==> src/rtl/bitty_uart_tx.sv <==
// bitty_uart_tx: memory-mapped 8N1 UART transmitter with a small TX FIFO.
// Registers: 0x0 TXDATA (wo), 0x4 STATUS, 0x8 BAUDDIV, 0xC reserved.
module bitty_uart_tx #(
    parameter logic [31:0] BASE_ADDR   = 32'h1000_0000,
    parameter int unsigned FIFO_DEPTH  = 8,
    parameter logic [15:0] DEFAULT_DIV = 16'd433
) (
    input  logic        clk,
    input  logic        rst,
    input  logic        ce_i,
    input  logic        we_i,
    input  logic [31:0] addr_i,
    input  logic [3:0]  sel_i,
    input  logic [31:0] data_i,
    output logic [31:0] data_o,
    output logic        tx_o
);

    localparam int unsigned PTR_W = $clog2(FIFO_DEPTH);
    localparam int unsigned CNT_W = PTR_W + 1;

    typedef enum logic [1:0] {
        IDLE  = 2'd0,
        START = 2'd1,
        DATA  = 2'd2,
        STOP  = 2'd3
    } state_t;

    state_t             state, state_next;
    logic [7:0]         mem [FIFO_DEPTH];
    logic [PTR_W-1:0]   wptr, rptr;
    logic [CNT_W-1:0]   count;
    logic               overflow;
    logic [15:0]        div;
    logic [7:0]         shift, shift_next;
    logic [15:0]        baud_cnt, baud_next;
    logic [2:0]         bit_idx, bit_idx_next;
    logic               tx_next;
    logic               pop;

    logic               hit, wr, rd;
    logic [1:0]         off;
    logic               push_req, push, full, empty;
    logic               ovf_clr;
    logic               unused_bits;

    // Bus decode for the 16-byte register window
    assign hit      = ce_i & (addr_i[31:4] == BASE_ADDR[31:4]);
    assign wr       = hit & we_i;
    assign rd       = hit & ~we_i;
    assign off      = addr_i[3:2];
    assign full     = (count == CNT_W'(FIFO_DEPTH));
    assign empty    = (count == '0);
    assign push_req = wr & (off == 2'd0) & sel_i[0];
    assign push     = push_req & ~full;
    assign ovf_clr  = wr & (off == 2'd1) & sel_i[1] & data_i[8];
    assign unused_bits = ^{addr_i[1:0], sel_i[3:2], data_i[31:16]};

    // Combinational read mux; reads have no side effects
    always_comb begin
        data_o = '0;
        if (rd) begin
            case (off)
                2'd1:    data_o = {23'd0, overflow, 5'(count), empty, full, (state != IDLE)};
                2'd2:    data_o = {16'd0, div};
                default: data_o = '0;
            endcase
        end
    end

    // BAUDDIV register with byte-lane writes
    always_ff @(posedge clk or negedge rst) begin
        if (!rst) begin
            div <= DEFAULT_DIV;
        end else if (wr && off == 2'd2) begin
            if (sel_i[0]) div[7:0]  <= data_i[7:0];
            if (sel_i[1]) div[15:8] <= data_i[15:8];
        end
    end

    // FIFO storage; contents need no reset since pointers/count are cleared
    always_ff @(posedge clk) begin
        if (push) mem[wptr] <= data_i[7:0];
    end

    // FIFO pointers, occupancy and sticky overflow
    always_ff @(posedge clk or negedge rst) begin
        if (!rst) begin
            wptr     <= '0;
            rptr     <= '0;
            count    <= '0;
            overflow <= 1'b0;
        end else begin
            if (push) wptr <= wptr + PTR_W'(1);
            if (pop)  rptr <= rptr + PTR_W'(1);
            case ({push, pop})
                2'b10:   count <= count + CNT_W'(1);
                2'b01:   count <= count - CNT_W'(1);
                default: count <= count;
            endcase
            if (push_req && full) overflow <= 1'b1;
            else if (ovf_clr)     overflow <= 1'b0;
        end
    end

    // FSM state and serializer datapath registers
    always_ff @(posedge clk or negedge rst) begin
        if (!rst) begin
            state    <= IDLE;
            shift    <= '0;
            baud_cnt <= '0;
            bit_idx  <= '0;
            tx_o     <= 1'b1;
        end else begin
            state    <= state_next;
            shift    <= shift_next;
            baud_cnt <= baud_next;
            bit_idx  <= bit_idx_next;
            tx_o     <= tx_next;
        end
    end

    // Next-state logic; tx_o is registered from the next state's line level
    always_comb begin
        state_next   = state;
        shift_next   = shift;
        baud_next    = baud_cnt;
        bit_idx_next = bit_idx;
        pop          = 1'b0;
        tx_next      = 1'b1;
        case (state)
            IDLE: begin
                if (!empty) begin
                    pop        = 1'b1;
                    shift_next = mem[rptr];
                    baud_next  = div;
                    state_next = START;
                end
            end
            START: begin
                if (baud_cnt == '0) begin
                    baud_next    = div;
                    bit_idx_next = '0;
                    state_next   = DATA;
                end else begin
                    baud_next = baud_cnt - 16'd1;
                end
            end
            DATA: begin
                if (baud_cnt == '0) begin
                    baud_next    = div;
                    shift_next   = {1'b0, shift[7:1]};
                    bit_idx_next = bit_idx + 3'd1;
                    if (bit_idx == 3'd7) state_next = STOP;
                end else begin
                    baud_next = baud_cnt - 16'd1;
                end
            end
            STOP: begin
                if (baud_cnt == '0) begin
                    if (!empty) begin
                        pop        = 1'b1;
                        shift_next = mem[rptr];
                        baud_next  = div;
                        state_next = START;
                    end else begin
                        state_next = IDLE;
                    end
                end else begin
                    baud_next = baud_cnt - 16'd1;
                end
            end
            default: state_next = IDLE;
        endcase
        case (state_next)
            START:   tx_next = 1'b0;
            DATA:    tx_next = shift_next[0];
            default: tx_next = 1'b1;
        endcase
    end

endmodule

==> config.mk <==
export PLATFORM = asap7
export DESIGN_NAME = bitty_uart_tx
export DESIGN_NICKNAME = d
export VERILOG_FILES = /design/src/rtl/bitty_uart_tx.sv
export SDC_FILE = /design/constraint.sdc
export NUM_CORES = 1
export LEC_CHECK = 0
export BUFFER_PORTS_ARGS = -buffer_cell BUFx3_ASAP7_75t_R
export CAP_MARGIN = 0
export CELL_PAD_IN_SITES_DETAIL_PLACEMENT = 0
export CELL_PAD_IN_SITES_GLOBAL_PLACEMENT = 2
export CORE_MARGIN = 1
export CORE_UTILIZATION = 38
export CORNER = BC
export CTS_BUF_LIST = BUFx16f_ASAP7_75t_R
export DETAILED_ROUTE_END_ITERATION = 16
export HOLD_SLACK_MARGIN = 3.0
export PLACE_DENSITY = 0.87
export SYNTH_ARGS = -nofsm -noshare
export SYNTH_HDL_FRONTEND = slang
export SYNTH_SLANG_ARGS = --single-unit
==> constraint.sdc <==
# times in ps, capacitances in fF
create_clock -name clk -period 355 [get_ports clk]
set_clock_uncertainty 10 [all_clocks]
set_input_delay 17.75 -clock clk [delete_from_list [all_inputs] [get_ports clk]]
set_output_delay 17.75 -clock clk [all_outputs]
set_load 0.5 [all_outputs]
==> run summary, run 1 <==
The flow ran to the end, and the final reports show no timing, DRC or antenna violations. The number of global-route vias before repair is 6077. The mean instance size in the synthesized netlist came out at 0.134 um^2.

The synthesis warning total came out at 1. Highest-delay cell along the critical path: DFFASRHQNx1_ASAP7_75t_R. Critical path arrival: 327 ps. After global routing the overflow that remains totals 0. Number of clock sinks seen by CTS: 121. The detailed-placement wirelength estimate is 1.28 mm, and the I/O pin total is 105. The logs give 6620 for the total number of vias and 0 for the number of antenna-violating nets in the routed design. Class of the most critical setup path: reg2reg. Setup repair after global routing left no endpoint under its margin. For the finished layout, the period the worst path requires is 305 ps. The H-tree was split into 4 levels. Setup violations remaining at the end of the flow were counted as 0. Once the floorplan was initialized, standard cells occupied 38.6% of the core.

The number of hold violations in the final report came out at 0. The analysis attributes to cell leakage a power of 76.1 nW. The horizontal die dimension was 17.9 um; the source-to-sink clock delay at the later pin of the worst-skew pair was 48 ps. The peak supply drop is 6.92 mV.

The share of layout cells above drive strength 1 works out to 38.1%. The final wirelength is 1.88 mm. The delay of the slowest critical-path stage came out at 56 ps. On the critical path the largest part of the delay comes from simple AND/OR/NAND/NOR gates. No sink is reached through more buffers than the 2 on the longest clock path. Measured against its own limit, the worst slew margin works out to 63.4%.

For the final routed database, the setup TNS stands at 0 ps. In the finished design, the share of the clock period the worst path needs comes to 86.0%. In the routed layout, each cell is associated on average with a via count of 6.69. STA classifies the critical path endpoint as a register. Area added between synthesis and finish: 19.5%.

The min-delay analysis places its worst path in the category in2async. After layout, the worst setup slack is 49.7 ps. The number of pins exceeding their max-slew limit in the final report came out at 0.

In this run the clock root is driven by a BUFx16f_ASAP7_75t_R. 0 antenna diodes ended up in the layout. The logs give 248 um^2 for the floorplan core area and 3280 MHz for the maximum achievable frequency. The register clock-pin slew on the reported worst setup and hold paths is 9 ps. After detailed routing, the average wire length per cell comes to 1.90 um. Routability-driven placement congestion ratio: 0.542.

Counting the fill cells in the layout gives 1270. The tools report the residual DRC count as 0. TritonCTS built the clock tree. The tools report the number of buffers inserted by post-CTS setup repair as 0. The run gives 48.0 ps as the minimum setup slack after placement. Traced cell by cell, the critical path runs through AND4x1 > AND4x1 > AO21x1 > AND2x2 > NAND2x1 > INVx1 > FAx1 > AND3x1 > AO21x1 > XNOR2x2. The largest net degree at the start of global routing was 39. Dividing total power by cell area gives a power density of 11300 nW/um^2. The number of optimization iterations in the first detailed-route pass was 4. The overall routing resource usage is 7.21%, and the slew at the pin closest to its max-slew limit is 117 ps. The number of rows created at floorplan was 58; the synthesized flop and latch total was 121.

The first routing iteration left 151 violations. The count of buffers from port buffering is 68. The number of distinct library cells after synthesis is 37, and the combined buffer and inverter count along the critical path is 1. Counting the buffers created by CTS gives 17.

Along the worst path, the maximum fanout reaches 8. In the final design database the tool counted 934 nets. The die is 17.9 um tall. The tools report the sequential cell area fraction in the yosys report as 42.1%.

STA classifies the critical path startpoint as a register. The first global-routing pass estimated 2.98 mm of wire. The die covers 319 um^2.

Across the run, the number of max-cap violations was 0. For the worst setup path, the data required time is 377 ps. Counting every instance in the synthesized netlist gives 715.

The cell area after synthesis is 95.6 um^2.
[through the flow]
stage / hold slack [ps] / instance area [um^2] / util (%) / power [W] / cells
final: 4.86 / 114 / 46.1 / 0.00129 / 990
after global routing: 5.54 / 114 / 46.1 / 0.00132 / 990
after CTS: 3.12 / 114 / 46.1 / 0.00130 / 990
after detailed placement: 23.3 / 103 / 41.6 / 0.000512 / 912
after global placement: 23.3 / 103 / 41.6 / 0.000512 / 912
after floorplan: -18.0 / 98.7 / - / 0.000493 / 786
[power breakdown]
| part | internal [W] | total, W | switching [W] |
|---|---|---|---|
| clock network | 0.000491 | 0.000785 | 0.000294 |
| registers | 0.000460 | 0.000460 | 0.0000000000298 |
| logic | 0.0000239 | 0.0000488 | 0.0000248 |
| total | 0.000975 | 0.00129 | 0.000319 |
[worst reg2reg max path, delay by kind of cell (launching register included)]
kind	cells	stage delay, ps
adder cells (fa/ha/maj)	1	19
flip-flops	1	56
XOR/XNOR	1	20
buffers and inverters	1	12
AND/OR/NAND/NOR	5	131
AO/OA/AOI/OAI	2	42
[synth_stat cells]
| cell | count | share of area, % |
|---|---|---|
| BUFx3_ASAP7_75t_R | 6 | 0.55 |
| AO21x1_ASAP7_75t_R | 25 | 2.3 |
| OA222x2_ASAP7_75t_R | 1 | 0.18 |
| OR2x4_ASAP7_75t_R | 1 | 0.12 |
| AO221x1_ASAP7_75t_R | 9 | 1.4 |
| AND4x1_ASAP7_75t_R | 10 | 1.1 |
| OR3x4_ASAP7_75t_R | 2 | 0.27 |
| OA22x2_ASAP7_75t_R | 9 | 1.4 |
| OR4x1_ASAP7_75t_R | 10 | 1.1 |
| OR4x2_ASAP7_75t_R | 4 | 0.49 |
| NAND2x1_ASAP7_75t_R | 126 | 12 |
| AND2x2_ASAP7_75t_R | 11 | 1.0 |
| OAI21x1_ASAP7_75t_R | 2 | 0.24 |
| AO22x1_ASAP7_75t_R | 1 | 0.14 |
| OR5x1_ASAP7_75t_R | 3 | 0.37 |
| AO32x1_ASAP7_75t_R | 3 | 0.37 |
| DFFHQNx1_ASAP7_75t_R | 64 | 20 |
| OA211x2_ASAP7_75t_R | 34 | 4.1 |
| BUFx6f_ASAP7_75t_R | 4 | 0.61 |
| DFFASRHQNx1_ASAP7_75t_R | 57 | 23 |
| TIEHIx1_ASAP7_75t_R | 1 | 0.046 |
| OAI22x1_ASAP7_75t_R | 9 | 1.4 |
| FAx1_ASAP7_75t_R | 1 | 0.21 |
| XNOR2x2_ASAP7_75t_R | 18 | 3.0 |
| TIELOx1_ASAP7_75t_R | 1 | 0.046 |
| BUFx12f_ASAP7_75t_R | 3 | 0.82 |
| INVx1_ASAP7_75t_R | 71 | 3.2 |
| AOI211x1_ASAP7_75t_R | 1 | 0.18 |
| AND5x1_ASAP7_75t_R | 4 | 0.49 |
| BUFx2_ASAP7_75t_R | 55 | 4.2 |
| OA21x2_ASAP7_75t_R | 90 | 9.6 |
| AND3x1_ASAP7_75t_R | 16 | 1.5 |
| OR3x1_ASAP7_75t_R | 25 | 2.3 |
| AOI22x1_ASAP7_75t_R | 1 | 0.15 |
| OR2x2_ASAP7_75t_R | 8 | 0.73 |
| AOI21x1_ASAP7_75t_R | 4 | 0.49 |
| NOR2x1_ASAP7_75t_R | 25 | 2.3 |
[final cells by class]
class / count / area (um^2) / area share (%)
Multi-Input combinational cell: 453 / 46.2 / 40.5
Sequential cell: 121 / 40.3 / 35.3
Timing Repair Buffer: 124 / 10.2 / 8.96
Clock buffer: 18 / 5.77 / 5.06
Tap cell: 116 / 3.38 / 2.96
Tie cell: 73 / 3.19 / 2.80
Inverter: 71 / 3.11 / 2.72
Clock inverter: 14 / 2.03 / 1.77
[timing repair]
action / 4_1_cts / 5_1_grt
resized for setup: 0 / 0
endpoints found under the hold margin: 133 / 0
hold buffers: 46 / 0
[cells in the final DEF (no fill, tap or decap), drive strengths merged]
master,netlist,final
BUF,68,142
NAND2,126,126
OA21,90,90
INV,71,82
DFFHQN,64,64
DFFASRHQN,57,57
TIEHI,1,57
OA211,34,34
OR3,27,27
NOR2,25,25
AO21,25,25
XNOR2,18,18
AND3,16,16
TIELO,1,16
OR4,14,14
AND2,11,11
AND4,10,10
AO221,9,9
OAI22,9,9
OA22,9,9
OR2,9,9
AOI21,4,4
AND5,4,4
OR5,3,3
AO32,3,3
CKINVDC,0,3
OAI21,2,2
OA222,1,1
AOI211,1,1
AOI22,1,1
AO22,1,1
FA,1,1
[worst paths after layout]
check                                        from                      to  slack, ps  depth (start not counted)
min in group clk                         sel_i[1]    overflow$_DFFE_PN0P_          6                          4
max in group asynchronous                     rst   baud_cnt[9]$_DFF_PN0_        262                          5
min                                           rst    shift[3]$_DFFE_PN0P_          5                          4
max                         baud_cnt[9]$_DFF_PN0_    count[2]$_DFFE_PN0P_         50                         10
min reg2reg                baud_cnt[12]$_DFF_PN0_  baud_cnt[12]$_DFF_PN0_         33                          1
max reg2reg                 baud_cnt[9]$_DFF_PN0_    count[2]$_DFFE_PN0P_         50                         10
[routing by layer]
layer	wire length [um]	global-route usage [%]	share of wire [%]	vias to the layer above
M3	907	14.0	48	264
M5	81	2.50	4.3	0
M4	104	1.90	5.5	83
M7	0	0	0	-
M2	786	17.1	42	3658
M1	-	-	-	2615
M6	0	0	0	0
[sequential cells by signal, indices dropped and copies added (netlist names)]
signal    count
div          16
state         2
bit_idx       3
tx_o          1
shift         8
mem          64
wptr          3
count         4
rptr          3
overflow      1
baud_cnt     16
[kinds of logic after synthesis]
kind of cell | synth area share [%]
fa+ha+maj | 0.214
compound gates | 21.9
other cells | 0.0915
simple gates | 23.2
buf+inv | 9.43
xor+xnor | 3.02
flops | 42.1
(Power assumes the default switching activity.)
==> inputs of run 2 (changes only) <==
- CTS_BUF_LIST: BUFx16f_ASAP7_75t_R -> default
- clock period: 355 -> 322 ps (I/O delays scaled with it)
==> run summary, run 2 (synthesized netlist as in run 1, its figures left out) <==
The flow ran to the end, and the final reports show no timing, DRC or antenna violations. For the total number of vias, the log shows 6929. Across the VDD grid, the largest voltage drop is 5.65 mV. Setup violations remaining at the end of the flow were counted as 0. The area added between synthesis and finish was 21.4%; the iteration-0 DRC count of the detailed router was 99. Setup total negative slack on the finished layout was measured at 0 ps. Global routing used 7.40% of the available tracks across all layers. The number of antenna-violating nets in the routed design came out at 0. Category of cells accounting for the largest share of critical-path delay: simple AND/OR/NAND/NOR gates.

The routing layer with the top usage in global route was M2. The M2 track demand over resource in global routing is 17.3%. The tools report the number of rows created at floorplan as 58. Max-capacitance violation count: 0. STA classifies the critical path endpoint as a register.

The minimum setup slack after placement is 26.1 ps. Share of layout cells above drive strength 1: 41.8%. The path class of the tightest hold or removal check is in2reg.

Counting flops per register, the top entry is mem. The core region is 248 um^2. The top cell types in the final layout, fill and taps aside, are 126 x NAND2x1_ASAP7_75t_R, 92 x BUFx2_ASAP7_75t_R, 90 x OA21x2_ASAP7_75t_R.

The run gives 2 as the buffer depth of the longest clock path. The run gives 3.08 mm as the wire length of the first global-routing pass. 105 I/O pins were placed.

The tools report the residual DRC count as 0. The class of the most critical setup path was reg2reg. Number of cells after detailed placement: 922.

For the source-to-sink clock delay at the later pin of the worst-skew pair, the log shows 64 ps. Setup repair after global routing left no endpoint under its margin. For the pin with the worst max-slew slack, the measured transition is 188 ps. TritonCTS built the clock tree.

In the global route stage, M4 resource usage came out at 1.79%. The number of pins exceeding their max-slew limit in the final report is 0, and the headroom to the max-slew limit is 41.3%. Most common cell after layout, fill and taps aside: NAND2x1_ASAP7_75t_R. The die height came out at 17.9 um. At the end of routability-driven placement, the weighted congestion stood at 0.546. Hold timing on the final database bottoms out at a slack of 4.91 ps. Dividing the detail-routed wire length by the instance count gives 1.85 um. The mean number of vias per cell came out at 6.64. Of all nets on the critical path, the largest fanout is 6.

Summed over all cells, the static leakage comes to 77.6 nW. After clock tree synthesis, the clock-pin slew on the worst setup and hold paths is 12 ps. The number of flip-flops in the largest register was 64; the number of global-route vias before repair was 6413. After legalization and detailed placement, the total HPWL measured 1.31 mm. The clock net in this run drives a total of 121 sinks. The tools report the clock root buffer as BUFx4_ASAP7_75t_R. The critical path arrival was 324 ps; the number of antenna repair diodes was 0. Based on the critical path, the design can be clocked at up to 3480 MHz.

The horizontal die dimension was 17.9 um. The highest-delay cell along the critical path was DFFASRHQNx1_ASAP7_75t_R. The fraction of M3 tracks used by global routing was 14.8%.

The net count of the finished layout is 988. The initial utilization of the core area, before any placement, comes to 38.6%. The number of buffers created by CTS is 17. The design draws 0.00121 W. Traced cell by cell, the critical path runs through AND4x1 > AND4x1 > AO21x1 > AND2x2 > NAND2x1 > INVx1 > FAx1 > AND3x1 > AO21x1 > XNOR2x2. The number of optimization iterations in the first detailed-route pass came out at 4.

In the post-route analysis, the smallest setup slack over all paths is 34.6 ps. The worst path in the final design needs a cycle of 287 ps, including I/O delays and setup. The total global routing overflow was 0; the number of hold violations in the final report was 0. The tools report the largest net degree at the start of global routing as 54. The maximum level of the CTS H-tree came out at 4. For the worst setup path, the data required time is 359 ps. The launching element type of the critical path was a register. The count of buffers from port buffering was 68; the combined buffer and inverter count along the critical path was 1.

The largest registers in the layout are mem x64, baud_cnt x16, div x16. The die area was 319 um^2. The power density normalized to cell area is 10500 nW/um^2. The count of non-filler cells in the finished layout was 1044; the part of the cycle the worst path needs was 89.2%. For this block, the routed nets add up to 1.93 mm of wire. The number of buffers inserted by post-CTS setup repair is 0, and the delay of the slowest critical-path stage is 57 ps.
==> run 2: cell count changes in the layout (fill, tap and decap cells not counted), sizes merged <==
cell,before,now
CKINVDC,3,2
INV,82,80
BUF,142,199
==> run 2: cell type report <==
class / count / area [um^2]
fillers: 1307 / 132
tie cells: 73 / 3.19
inverters: 71 / 3.11
clock inverters: 11 / 1.47
repair buffers: 178 / 14.3
multi-input cells: 453 / 46.2
well taps: 116 / 3.38
flip-flops and latches: 121 / 40.3
clock buffers: 21 / 4.07
==> run 2: worst paths after layout <==
path,startpoint,to,slack [ps],cells after the start
worst max-delay path,baud_cnt[9]$_DFF_PN0_,count[2]$_DFFE_PN0P_,35,10
worst min-delay path,data_i[3],mem[3][3]$_DFFE_PP_,5,5
worst max register to register,baud_cnt[9]$_DFF_PN0_,count[2]$_DFFE_PN0P_,35,10
worst min register to register,baud_cnt[12]$_DFF_PN0_,baud_cnt[12]$_DFF_PN0_,33,1
max in group asynchronous,rst,div[8]$_DFFE_PN1P_,175,7
min in group asynchronous,rst,div[0]$_DFFE_PN1P_,14,7
==> run 2: power breakdown <==
part | switching [W] | internal, W | total [W]
Sequential | 0.0000000000232 | 0.000506 | 0.000506
Combinational | 0.0000300 | 0.0000332 | 0.0000632
Clock | 0.000272 | 0.000374 | 0.000646
Total | 0.000302 | 0.000913 | 0.00121
==> run 2: routing by layer <==
| layer | vias up | routed length, um | share of wire, % |
|---|---|---|---|
| M7 | - | 0 | 0 |
| M6 | 0 | 0 | 0 |
| M5 | 0 | 75 | 3.9 |
| M4 | 80 | 109 | 5.6 |
| M3 | 280 | 953 | 49 |
| M2 | 3846 | 794 | 41 |
| M1 | 2723 | - | - |
==> run 2: through the flow <==
step | util [%] | instance area (um^2)
6_report | 46.8 | 116
5_1_grt | 46.8 | 116
4_1_cts | 46.6 | 116
3_5_place_dp | 41.9 | 104
3_3_place_gp | 41.9 | 104
2_1_floorplan | - | 98.7
==> run 2: worst reg2reg max path, stage delays in order, from the launching register on <==
cell and delay (ps):
DFFASRHQNx1_ASAP7_75t_R 57, AND4x1_ASAP7_75t_R 42, AND4x1_ASAP7_75t_R 30, AO21x1_ASAP7_75t_R 22, AND2x2_ASAP7_75t_R 21, NAND2x1_ASAP7_75t_R 9
INVx1_ASAP7_75t_R 11, FAx1_ASAP7_75t_R 19, AND3x1_ASAP7_75t_R 16, AO21x1_ASAP7_75t_R 16, XNOR2x2_ASAP7_75t_R 20
==> run 2: timing repair <==
action,in CTS,in global routing
endpoints found under the hold margin,138,15
hold buffers,83,7
gates resized for setup,0,0
